===== src/rtl/linear_pkg.sv =====
// ============================================================================
// Module  : linear_pkg
// Brief   : Shared types, state encoding and saturation helper for linear.
// Revision: 1.0 - initial release
// ============================================================================
`default_nettype none

package linear_pkg;

    typedef logic signed [15:0] q8_8_t;
    typedef logic        [7:0]  q0_8_t;
    typedef logic signed [31:0] acc_t;

    typedef logic [2:0] state_t;

    localparam state_t c_ST_LOAD   = 3'd0;
    localparam state_t c_ST_ARG    = 3'd1;
    localparam state_t c_ST_DELTA  = 3'd2;
    localparam state_t c_ST_ERR    = 3'd3;
    localparam state_t c_ST_UPDATE = 3'd4;

    localparam acc_t c_Q_MAX = 32'sd32767;
    localparam acc_t c_Q_MIN = -32'sd32768;

    function automatic q8_8_t sat16(input acc_t v);
        if (v > c_Q_MAX) begin
            return 16'sh7fff;
        end else if (v < c_Q_MIN) begin
            return 16'sh8000;
        end else begin
            return v[15:0];
        end
    endfunction

endpackage

`default_nettype wire


===== src/rtl/linear_weight_bank.sv =====
// ============================================================================
// Module  : weight_bank
// Brief   : N weights plus bias (entry N); combinational read, saturating RMW.
// Revision: 1.0 - initial release
// ============================================================================
`default_nettype none

module weight_bank
    import linear_pkg::*;
#(
    parameter int N  = 4,
    parameter int IW = 3
) (
    input  logic          clock,
    input  logic          reset,
    input  logic [IW-1:0] rd_index,
    output q8_8_t         rd_data,
    output q8_8_t         bias,
    input  logic          upd_en,
    input  logic [IW-1:0] upd_index,
    input  acc_t          upd_addend
);

    q8_8_t r_mem [N+1];

    always_comb begin
        rd_data = '0;
        for (int i = 0; i <= N; i++) begin
            if (rd_index == IW'(i)) begin
                rd_data = r_mem[i];
            end
        end
    end

    assign bias = r_mem[N];

    always_ff @(posedge clock or negedge reset) begin
        if (!reset) begin
            for (int i = 0; i <= N; i++) begin
                r_mem[i] <= '0;
            end
        end else if (upd_en) begin
            for (int i = 0; i <= N; i++) begin
                if (upd_index == IW'(i)) begin
                    r_mem[i] <= sat16(acc_t'(r_mem[i]) + upd_addend);
                end
            end
        end
    end

endmodule

`default_nettype wire


===== src/rtl/linear.sv =====
// ============================================================================
// Module  : linear
// Brief   : Trainable single-neuron weighted sum, Q0.8 inputs -> Q8.8 argument.
//           Optional macro LINEAR_ERROR_EN adds the back-propagated error port.
// Revision: 1.0 - initial release
// ============================================================================
`default_nettype none

module linear
    import linear_pkg::*;
#(
    parameter int N          = 4,
    parameter int RATE_SHIFT = 0
) (
    input  logic        clock,
    input  logic        reset,
    input  logic        train,
    input  logic        input_valid,
    input  logic [7:0]  input_data,
    output logic        input_ready,
    output logic        argument_valid,
    output logic [15:0] argument_data,
    input  logic        argument_ready,
    input  logic        delta_valid,
    input  logic [15:0] delta_data,
    output logic        delta_ready
`ifdef LINEAR_ERROR_EN
    ,
    output logic        error_valid,
    output logic [15:0] error_data,
    input  logic        error_ready
`endif
);

    localparam int                c_IW       = $clog2(N + 1);
    localparam logic [c_IW-1:0]   c_IDX_LAST = c_IW'(N - 1);
    localparam logic [c_IW-1:0]   c_IDX_BIAS = c_IW'(N);

    state_t            r_state;
    logic [c_IW-1:0]   r_index;
    acc_t              r_acc;
    q0_8_t             r_x [N];
    q8_8_t             r_delta;
    logic              r_arg_valid;
    q8_8_t             r_arg_data;

    q8_8_t             w_rd_data;
    q8_8_t             w_bias;
    q0_8_t             w_x_sel;
    acc_t              w_acc_next;
    acc_t              w_upd_addend;
    logic              w_upd_en;

    weight_bank #(
        .N  (N),
        .IW (c_IW)
    ) u_weight_bank (
        .clock      (clock),
        .reset      (reset),
        .rd_index   (r_index),
        .rd_data    (w_rd_data),
        .bias       (w_bias),
        .upd_en     (w_upd_en),
        .upd_index  (r_index),
        .upd_addend (w_upd_addend)
    );

    always_comb begin
        w_x_sel = '0;
        for (int i = 0; i < N; i++) begin
            if (r_index == c_IW'(i)) begin
                w_x_sel = r_x[i];
            end
        end
    end

    // The first product of a vector starts from the bias aligned to Q16.16.
    assign w_acc_next = ((r_index == '0) ? (acc_t'(w_bias) <<< 8) : r_acc)
                      + acc_t'(w_rd_data) * acc_t'($signed({1'b0, input_data}));

    assign w_upd_en     = (r_state == c_ST_UPDATE);
    assign w_upd_addend = (r_index == c_IDX_BIAS)
                        ? (acc_t'(r_delta) >>> RATE_SHIFT)
                        : ((acc_t'(r_delta) * acc_t'($signed({1'b0, w_x_sel}))) >>> (8 + RATE_SHIFT));

    assign input_ready    = (r_state == c_ST_LOAD);
    assign delta_ready    = (r_state == c_ST_DELTA);
    assign argument_valid = r_arg_valid;
    assign argument_data  = r_arg_data;

`ifdef LINEAR_ERROR_EN
    q8_8_t w_err_data;
    // ERR runs before UPDATE, so the read port still returns the old weight.
    assign w_err_data  = sat16((acc_t'(w_rd_data) * acc_t'(r_delta)) >>> 8);
    assign error_valid = (r_state == c_ST_ERR);
    assign error_data  = (r_state == c_ST_ERR) ? w_err_data : '0;
`endif

    always_ff @(posedge clock or negedge reset) begin
        if (!reset) begin
            r_state     <= c_ST_LOAD;
            r_index     <= '0;
            r_acc       <= '0;
            r_delta     <= '0;
            r_arg_valid <= 1'b0;
            r_arg_data  <= '0;
            for (int i = 0; i < N; i++) begin
                r_x[i] <= '0;
            end
        end else begin
            case (r_state)
                c_ST_LOAD: begin
                    if (input_valid) begin
                        for (int i = 0; i < N; i++) begin
                            if (r_index == c_IW'(i)) begin
                                r_x[i] <= input_data;
                            end
                        end
                        r_acc <= w_acc_next;
                        if (r_index == c_IDX_LAST) begin
                            r_state     <= c_ST_ARG;
                            r_index     <= '0;
                            r_arg_valid <= 1'b1;
                            r_arg_data  <= sat16(w_acc_next >>> 8);
                        end else begin
                            r_index <= r_index + 1'b1;
                        end
                    end
                end
                c_ST_ARG: begin
                    if (argument_ready) begin
                        r_arg_valid <= 1'b0;
                        r_state     <= train ? c_ST_DELTA : c_ST_LOAD;
                    end
                end
                c_ST_DELTA: begin
                    if (delta_valid) begin
                        r_delta <= delta_data;
                        r_index <= '0;
`ifdef LINEAR_ERROR_EN
                        r_state <= c_ST_ERR;
`else
                        r_state <= c_ST_UPDATE;
`endif
                    end
                end
`ifdef LINEAR_ERROR_EN
                c_ST_ERR: begin
                    if (error_ready) begin
                        if (r_index == c_IDX_LAST) begin
                            r_state <= c_ST_UPDATE;
                            r_index <= '0;
                        end else begin
                            r_index <= r_index + 1'b1;
                        end
                    end
                end
`endif
                c_ST_UPDATE: begin
                    if (r_index == c_IDX_BIAS) begin
                        r_state <= c_ST_LOAD;
                        r_index <= '0;
                    end else begin
                        r_index <= r_index + 1'b1;
                    end
                end
                default: begin
                    r_state <= c_ST_LOAD;
                    r_index <= '0;
                end
            endcase
        end
    end

endmodule

`default_nettype wire


===== config.mk =====
export PLATFORM = asap7
export DESIGN_NAME = linear
export DESIGN_NICKNAME = d
export VERILOG_FILES = /design/src/rtl/linear_pkg.sv /design/src/rtl/linear_weight_bank.sv /design/src/rtl/linear.sv
export SDC_FILE = /design/constraint.sdc
export NUM_CORES = 1
export LEC_CHECK = 0
export ABC_AREA = 1
export BUFFER_PORTS_ARGS = -buffer_cell BUFx3_ASAP7_75t_R
export CAP_MARGIN = 40
export CORE_MARGIN = 2
export CORE_UTILIZATION = 40
export CORNER = TC
export DETAILED_ROUTE_END_ITERATION = 12
export PLACE_DENSITY_LB_ADDON = 0.12
export SYNTH_ARGS = -nofsm -noshare
export SYNTH_HDL_FRONTEND = slang
export SYNTH_SLANG_ARGS = --single-unit

===== constraint.sdc =====
# times in ps, capacitances in fF
create_clock -name clock -period 3360 [get_ports clock]
set_clock_uncertainty 10 [all_clocks]
set_input_delay 336 -clock clock [delete_from_list [all_inputs] [get_ports clock]]
set_output_delay 336 -clock clock [all_outputs]
set_load 5 [all_outputs]

==> results of run 1 <==
## cells by family (layout without fill, tap and decap cells)
| logic type | Yosys count | in the layout | share of synthesized area [%] |
|---|---|---|---|
| AND/OR/NAND/NOR | 1259 | 1259 | 29.7 |
| AO/OA/AOI/OAI | 749 | 749 | 20.5 |
| flip-flops | 183 | 183 | 17.5 |
| other | 1 | 183 | 0.0110 |
| buffers and inverters | 848 | 840 | 10.5 |
| XOR/XNOR | 255 | 255 | 10.3 |
| adder cells (fa/ha/maj) | 232 | 232 | 11.5 |
## synthesized netlist by cell type (all sizes together)
master and n:
OA21 43, MAJ 21, OAI21 174, AND5 2, OR2 8, DFFASRHQN 183, TIEHI 1, AND4 3
AOI22 11, AND2 301, OA211 7, OR3 13, AOI221 2, INV 742, XNOR2 35, AO21 237
AO22 4, OA22 1, AO221 14, OR4 4, BUF 106, AOI21 230, NAND3 53, FA 211
NOR2 457, AOI211 5, NAND2 336, OAI22 2, NOR3 24, AO32 18, AO31 1, OR5 2
AND3 56, XOR2 220
## area by class of cell
class	count	area, um^2	area share, %
Clock inverter	14	2.60	0.619
Sequential cell	183	69.4	16.5
Tap cell	291	8.49	2.02
Timing Repair Buffer	66	7.03	1.68
Inverter	742	32.8	7.81
Multi-Input combinational cell	2495	286	68.1
Clock buffer	18	5.51	1.31
Tie cell	183	8.00	1.91
## how the worst max path moves through the flow
stage                        startpoint                       to  slack, ps  cells past startpoint
final                        r_index[0]  u_weight_bank.r_mem[60]       1678                     33
after global routing         r_index[0]  u_weight_bank.r_mem[60]       1584                     33
after floorplan           input_data[1]        argument_data[10]       2111                     27
after global placement       r_index[0]  u_weight_bank.r_mem[60]       1694                     33
after detailed placement     r_index[0]  u_weight_bank.r_mem[60]       1679                     33
after CTS                    r_index[0]  u_weight_bank.r_mem[60]       1675                     33
## sequential cells by signal, summed over array words and instances (netlist names)
signal               flops
u_weight_bank.bias      16
r_index                  3
argument_data           16
argument_valid           1
r_acc                   32
r_state                  3
r_x                     32
r_delta                 16
u_weight_bank.r_mem     64
## routing by layer
layer	global-route usage (%)	wire, um	up-vias
M7	0	0	-
M6	0	0	0
M5	1.17	129	2
M4	1.35	542	94
M3	19.8	5000	1066
M2	22.0	3990	16640
M1	-	-	10503
## per-stage QoR
step                utilization, %  instances
finish                        42.6       3992
global route                  42.6       3992
CTS                           42.6       3992
detailed placement            41.8       3960
global placement              41.6       3950
floorplan                        -       3709
==> results.sh, run 1 <==
export IMPL_yosysTopAreaCell="DFFASRHQNx1"
export IMPL_hold_path_depth=1
export IMPL_portBuffers=48
export IMPL_synth_top_area_share_pct=17.5
export IMPL_yosys_top_cells_area="DFFASRHQNx1 17%, FAx1 11%, NOR2x1 9.9%"
export IMPL_hold_ws_ps=46.2
export IMPL_cts_tree="done"
export IMPL_r2r_start="r_index[0]"
export IMPL_hold_class="reg -> reg"
export IMPL_vias=28305
export IMPL_viasPerCell=7.09
export IMPL_slew_headroom_pct=19.8
export IMPL_status="complete, no violations"
export IMPL_ant_nets=0
export IMPL_syn2layout_area_growth_pct=5.70
export IMPL_cts_max_level=4
export IMPL_drive_gt1_share_pct=21.1
export IMPL_tightest_slew_ps=257
export IMPL_ys_seq_area_share_pct=17.5
export IMPL_start_kind="flop"
export IMPL_grt_pass1_wl_um=14700
export IMPL_max_stage_delay_ps=149
export IMPL_fin_crit_ps=1682
export IMPL_cts_setup_buffers=0
export IMPL_worstPathMaxFanout=31
export IMPL_fmax_mhz=595
export IMPL_fillCellCount=5438
export IMPL_core_um2=984
export IMPL_r2r_cells=33
export IMPL_synth_cells=3527
export IMPL_synth_area_um2=397
export IMPL_start_util_pct=40.3
export IMPL_insertion_delay_ps=87
export IMPL_yosys_warnings=1
export IMPL_grt_setup_unrepaired="false"
export IMPL_die_h_um=35.5
export IMPL_place_area_um2=411
export IMPL_post_place_ws_ps=1679
export IMPL_yosysUniqueCellTypes=44
export IMPL_cts_buffers=17
export IMPL_io_pins=49
export IMPL_ys_seq_elements=183
export IMPL_path_buf_inv=5
export IMPL_worstHoldStart="argument_data[15]"
export IMPL_rrSetupSlack_ps=1678
export IMPL_hold_viol_final=0
export IMPL_clk_path_buf_depth=2
export IMPL_final_common_cell="INVx1"
export IMPL_crit_family="simple AND/OR/NAND/NOR gates"
export IMPL_syn_area_per_cell_um2=0.113
export IMPL_r2r_end="u_weight_bank.r_mem[60]"
export IMPL_overflow=0
export IMPL_cap_violations=0
export IMPL_rows=116
export IMPL_cp_slowest_cell="DFFASRHQNx1"
export IMPL_die_area_um2=1260
export IMPL_crit_arrival_ps=1733
export IMPL_clk_pin_slew_ps=19
export IMPL_setup_ws_ps=1678
export IMPL_antenna_cells=0
export IMPL_post_route_period_util_pct=50.0
export IMPL_layout_common_cells="724 x INVx1, 449 x NOR2x1, 318 x NAND2x1, 299 x AND2x2, 237 x AO21x1"
export IMPL_finalSetupViolations=0
export IMPL_grt_max_degree=80
export IMPL_dp_final_hpwl_um=7800
export IMPL_drv_slew=0
export IMPL_endpoint_kind="flop"
export IMPL_final_nets=3929
export IMPL_die_x_um=35.5
export IMPL_root_buffer="BUFx8"
export IMPL_finalInstanceArea_um2=419
export IMPL_cts_resized_gates=0
export IMPL_finalSetupTns_ps=0
export IMPL_path_class="reg -> reg"
export IMPL_cts_hold_buffers_added=0
export IMPL_grt_usage_pct=9.20
export IMPL_clock_sinks=183
export IMPL_grt_pass1_vias=25838
export IMPL_drtIter0Drc=483
export IMPL_wl_um=9660
export IMPL_wl_per_cell_um=2.42
export IMPL_gp_congestion=0.586
export IMPL_min_to="argument_data[15]"
export IMPL_drc=0
export IMPL_crit_top_cell="OAI21x1"
export IMPL_firstDrtPassIters=4
export IMPL_cp_required_ps=3412
Power of run 1 is not shown: default switching activity piles up to over one toggle a cycle in this logic, so the estimate is an artifact.
==> run 2, diff against run 1 <==
--- a/config.mk
+++ b/config.mk
@@ -5,7 +5,7 @@
 export SDC_FILE = /design/constraint.sdc
 export NUM_CORES = 1
 export LEC_CHECK = 0
-export ABC_AREA = 1
+export ABC_AREA = 0
 export BUFFER_PORTS_ARGS = -buffer_cell BUFx3_ASAP7_75t_R
 export CAP_MARGIN = 40
 export CORE_MARGIN = 2
==> constraint.sdc (replaced) <==
# times in ps, capacitances in fF
create_clock -name clock -period 1480 [get_ports clock]
set_clock_uncertainty 10 [all_clocks]
set_input_delay 148 -clock clock [delete_from_list [all_inputs] [get_ports clock]]
set_output_delay 148 -clock clock [all_outputs]
set_load 5 [all_outputs]
==> run 2 against run 1 <==
Via count is 4.7% higher. Global-route usage grew 0.55 points. Setup slack lost 1600 ps. First-iteration DRC count up 55%. Synthesized cell count down 7.9%. Critical path depth rose by 11. Worst hold slack improved by 3.7 ps. Wire length increased by 5.4%.
==> results.sh, run 2 <==
export IMPL_r2r_cells=44
export IMPL_ys_seq_area_share_pct=17.8
export IMPL_yosysTopAreaCell="DFFASRHQNx1"
export IMPL_endpoint_kind="flop"
export IMPL_post_route_util_pct=43.5
export IMPL_min_to="r_acc[4]"
export IMPL_clock_sinks=183
export IMPL_clk_path_buf_depth=2
export IMPL_overflow=0
export IMPL_firstDrtPassIters=5
export IMPL_hold_path_depth=1
export IMPL_synth_area_um2=389
export IMPL_drive_gt1_share_pct=36.2
export IMPL_finalSetupViolations=0
export IMPL_drv_slew=0
export IMPL_wl_um=10200
export IMPL_highest_signal_layer="M5"
export IMPL_ys_seq_elements=183
export IMPL_clk_pin_slew_ps=17
export IMPL_worstHoldStart="r_acc[4]"
export IMPL_slew_headroom_pct=29.2
export IMPL_drc=0
export IMPL_portBuffers=48
export IMPL_rows=114
export IMPL_status="complete, no violations"
export IMPL_synth_most_common_cell="INVx1"
export IMPL_grt_pass1_vias=26599
export IMPL_max_stage_delay_ps=67
export IMPL_vias=29634
export IMPL_largest_register="u_weight_bank.r_mem"
export IMPL_syn2layout_area_growth_pct=7.01
export IMPL_layout_common_cells="489 x INVx1, 236 x AND2x2, 221 x NOR2x1, 211 x FAx1, 197 x AO21x1"
export IMPL_crit_path_start="r_index[0]"
export IMPL_final_nets=3669
export IMPL_crit_top_cell="MAJx2"
export IMPL_post_route_period_util_pct=97.5
export IMPL_fin_cells=3727
export IMPL_io_pins=49
export IMPL_core_um2=957
export IMPL_cts_max_level=4
export IMPL_syn_area_per_cell_um2=0.120
export IMPL_worstPathMaxFanout=9
export IMPL_fillCellCount=4997
export IMPL_crit_family="simple AND/OR/NAND/NOR gates"
export IMPL_die_area_um2=1240
export IMPL_start_util_pct=40.6
export IMPL_wl_m4_um=835
export IMPL_synth_ff_type="DFFASRHQNx1"
export IMPL_grt_pass1_wl_um=15300
export IMPL_place_area_um2=403
export IMPL_cp_slowest_cell="DFFASRHQNx1"
export IMPL_wl_m3_um=5220
export IMPL_drtIter0Drc=748
export IMPL_die_h_um=35.2
export IMPL_cts_tree="done"
export IMPL_gp_congestion=0.592
export IMPL_r2r_end="u_weight_bank.bias[1]"
export IMPL_cts_hold_buffers_added=0
export IMPL_synth_common_cells="489 x INVx1, 237 x AND2x2, 228 x NOR2x1"
export IMPL_wl_per_cell_um=2.73
export IMPL_wl_m2_um=4010
export IMPL_ys_async_sr_fraction_pct=100
export IMPL_dp_final_hpwl_um=8090
export IMPL_cp_required_ps=1546
export IMPL_root_buffer="BUFx8"
export IMPL_tightest_slew_ps=226
export IMPL_hold_class="reg -> reg"
export IMPL_numPlacedInstances=3646
export IMPL_hold_viol_final=0
export IMPL_cts_buffers=17
export IMPL_ant_nets=0
export IMPL_cap_violations=0
export IMPL_viasPerCell=7.95
export IMPL_path_buf_inv=11
export IMPL_grt_max_degree=80
export IMPL_final_common_cell="INVx1"
export IMPL_synth_cells=3250
export IMPL_fin_crit_ps=1443
export IMPL_synth_top_area_share_pct=17.8
export IMPL_fmax_mhz=693
export IMPL_grt_usage_pct=9.75
export IMPL_die_x_um=35.2
export IMPL_path_class="reg -> reg"
export IMPL_seq_area_um2=69.4
export IMPL_r2r_start="r_index[0]"
export IMPL_start_kind="flop"
export IMPL_multi_input_area_um2=283
export IMPL_largest_register_ffs=64
export IMPL_yosys_warnings=1
export IMPL_antenna_cells=0
export IMPL_rrSetupSlack_ps=37
export IMPL_finalInstanceArea_um2=416
export IMPL_yosysUniqueCellTypes=50
export IMPL_insertion_delay_ps=89
export IMPL_crit_arrival_ps=1509
export IMPL_yosys_top_cells_area="DFFASRHQNx1 18%, FAx1 11%, XNOR2x2 8.0%"
export IMPL_reg_top3="u_weight_bank.r_mem (64), r_acc (32), r_x (32)"
## run 2: changes by cell type in the layout (fill, tap and decap cells not counted), sizes merged, moves of 128 or more
cell | before | now
AOI21 | 230 | 58
BUF | 84 | 214
INV | 751 | 500
NAND2 | 336 | 170
NOR2 | 457 | 229
OA21 | 43 | 171
OAI21 | 174 | 46
XNOR2 | 35 | 194
XOR2 | 220 | 63
## run 2: how the worst max path moves through the flow
stage,to,slack [ps],depth (start not counted)
detailed placement,u_weight_bank.bias[14],-10,44
floorplan,u_weight_bank.bias[1],2,45
CTS,u_weight_bank.bias[1],1,40
global placement,u_weight_bank.bias[1],3,43
finish,u_weight_bank.bias[1],37,44
global route,u_weight_bank.bias[1],-4,41
## run 2: repair_timing
| action | 4_1_cts | 5_1_grt |
|---|---|---|
| setup buffers | 11 | 38 |
| setup endpoints to repair | 15 | 69 |
| cloned | 0 | 1 |
| pin swaps | 8 | 51 |
| gates resized for setup | 0 | 29 |
## run 2: cell type report
cell class	count	share of cell area [%]
multi-input cells	2356	67.9
flip-flops and latches	183	16.7
inverters	491	5.18
repair buffers	196	4.37
well taps	286	2.00
tie cells	183	1.92
clock buffers	18	1.32
clock inverters	14	0.662
## run 2: kinds of logic (layout without fill, tap and decap cells)
group / count (synthesis) / after routing / synth area share (%)
AND/OR/NAND/NOR: 1015 / 1016 / 23.6
flip-flops: 183 / 183 / 17.8
other: 1 / 183 / 0.0112
buffers and inverters: 711 / 719 / 9.81
AO/OA/AOI/OAI: 769 / 769 / 23.6
adder cells (fa/ha/maj): 314 / 314 / 14.5
XOR/XNOR: 257 / 257 / 10.6
## run 2: per-stage QoR
stage	TNS (ps)	hold WS [ps]	setup slack [ps]
final	0	49.9	37.1
after global routing	-3.60	52.6	-3.51
after CTS	0	50.2	1.06
after detailed placement	-31.1	50.6	-10.0
after global placement	0	50.2	2.53
after floorplan	0	45.1	1.91
## run 2: layer usage
metal	up-vias	GRT usage (%)
M1	10460	-
M2	17403	23.4
M3	1688	20.7
M4	83	1.74
M5	0	1.29
M6	0	0
M7	-	0
Power of run 2 is left out for the same reason.
==> run 3, diff against run 2 <==
--- a/config.mk
+++ b/config.mk
@@ -5,9 +5,9 @@
 export SDC_FILE = /design/constraint.sdc
 export NUM_CORES = 1
 export LEC_CHECK = 0
-export ABC_AREA = 0
+export ABC_AREA = 1
 export BUFFER_PORTS_ARGS = -buffer_cell BUFx3_ASAP7_75t_R
-export CAP_MARGIN = 40
+export CAP_MARGIN = 10
 export CORE_MARGIN = 2
 export CORE_UTILIZATION = 40
 export CORNER = TC
==> run 3 against run 2 <==
Critical path depth decreased by 7. Count of clock-buffer cells in the layout increased by 1. First-iteration DRC count decreased by 18%. Maximum frequency is 2.2% higher.
==> results.sh, run 3 (synthesized netlist as in run 1, its figures left out) <==
export IMPL_start_kind="flop"
export IMPL_largest_register="u_weight_bank.r_mem"
export IMPL_viasPerCell=7.00
export IMPL_drv_slew=0
export IMPL_post_route_period_util_pct=95.4
export IMPL_wl_um=9580
export IMPL_crit_arrival_ps=1460
export IMPL_clock_sinks=183
export IMPL_cp_required_ps=1528
export IMPL_status="complete, no violations"
export IMPL_rows=116
export IMPL_clk_path_buf_depth=2
export IMPL_grt_setup_unrepaired="false"
export IMPL_gp_congestion=0.587
export IMPL_reg_top3="u_weight_bank.r_mem (64), r_acc (32), r_x (32)"
export IMPL_hold_viol_final=0
export IMPL_grt_pass1_vias=25812
export IMPL_cts_resized_gates=0
export IMPL_cts_hold_buffers_added=0
export IMPL_setup_ws_ps=67.9
export IMPL_die_area_um2=1260
export IMPL_largest_register_ffs=64
export IMPL_core_um2=984
export IMPL_insertion_delay_ps=87
export IMPL_dp_final_hpwl_um=7780
export IMPL_overflow=0
export IMPL_path_class="reg -> reg"
export IMPL_fin_cells=4004
export IMPL_ant_nets=0
export IMPL_drive_gt1_share_pct=21.3
export IMPL_vias=28013
export IMPL_hold_class="reg -> reg"
export IMPL_grt_pass1_wl_um=14700
export IMPL_fmax_mhz=708
export IMPL_clk_pin_slew_ps=19
export IMPL_grt_usage_pct=9.19
export IMPL_start_util_pct=40.3
export IMPL_cts_buffers=17
export IMPL_root_buffer="BUFx8"
export IMPL_firstDrtPassIters=4
export IMPL_cap_violations=0
export IMPL_endpoint_kind="flop"
export IMPL_max_stage_delay_ps=95
export IMPL_io_pins=49
export IMPL_wl_per_cell_um=2.39
export IMPL_die_x_um=35.5
export IMPL_numPlacedInstances=3964
export IMPL_fin_crit_ps=1412
export IMPL_cts_max_level=4
export IMPL_layout_common_cells="724 x INVx1, 449 x NOR2x1, 318 x NAND2x1, 299 x AND2x2, 237 x AO21x1"
export IMPL_syn2layout_area_growth_pct=5.77
export IMPL_cts_tree="done"
export IMPL_finalSetupViolations=0
export IMPL_tightest_slew_ps=247
export IMPL_worstPathMaxFanout=22
export IMPL_grt_max_degree=96
export IMPL_drc=0
export IMPL_finalSetupTns_ps=0
export IMPL_final_nets=3942
export IMPL_post_place_ws_ps=12.9
export IMPL_portBuffers=48
export IMPL_cts_setup_buffers=0
export IMPL_die_h_um=35.5
export IMPL_slew_headroom_pct=22.9
export IMPL_antenna_cells=0
export IMPL_post_route_util_pct=42.6
export IMPL_drtIter0Drc=612
export IMPL_final_common_cell="INVx1"
export IMPL_fillCellCount=5437
export IMPL_cp_slowest_cell="DFFASRHQNx1"
==> run 3: final cells by class <==
| type | count | area (um^2) | area share, % |
|---|---|---|---|
| multi-input cells | 2495 | 286 | 68.1 |
| flip-flops and latches | 183 | 69.4 | 16.5 |
| inverters | 742 | 32.8 | 7.80 |
| well taps | 291 | 8.49 | 2.02 |
| tie cells | 183 | 8.00 | 1.91 |
| repair buffers | 79 | 7.52 | 1.79 |
| clock buffers | 19 | 5.58 | 1.33 |
| clock inverters | 12 | 2.30 | 0.549 |
==> run 3: routing by layer <==
| metal | track usage, % | wire, um |
|---|---|---|
| M7 | 0 | 0 |
| M6 | 0 | 0 |
| M2 | 22.1 | 3970 |
| M3 | 19.9 | 5020 |
| M4 | 1.11 | 478 |
| M5 | 1.15 | 109 |
==> run 3: worst paths after layout <==
| path | to | depth (start not counted) | slack [ps] | from |
|---|---|---|---|---|
| setup / recovery | u_weight_bank.r_mem[16] | 37 | 68 | r_index[1] |
| hold / removal | r_acc[25] | 1 | 49 | r_acc[25] |
| setup reg to reg | u_weight_bank.r_mem[16] | 37 | 68 | r_index[1] |
| hold reg to reg | r_acc[25] | 1 | 49 | r_acc[25] |
| max in group asynchronous | u_weight_bank.r_mem[21] | 4 | 1119 | reset |
| min in group asynchronous | r_delta[7] | 1 | 57 | reset |
==> run 3: worst max-delay path, delay by kind of cell (launching register included) <==
family                   cells  cell delay (ps)
buffers and inverters        6              131
flip-flops                   1               95
AO/OA/AOI/OAI               14              395
adder cells (fa/ha/maj)      5              233
AND/OR/NAND/NOR             10              397
XOR/XNOR                     2               85
==> run 3: stage by stage <==
step / instance area [um^2] / hold WS (ps)
final: 420 / 49.2
after global routing: 420 / 51.1
after CTS: 418 / 49.8
after detailed placement: 411 / 50.2
after global placement: 411 / 50.7
after floorplan: 405 / 44.8
Power of run 3 is left out for the same reason.
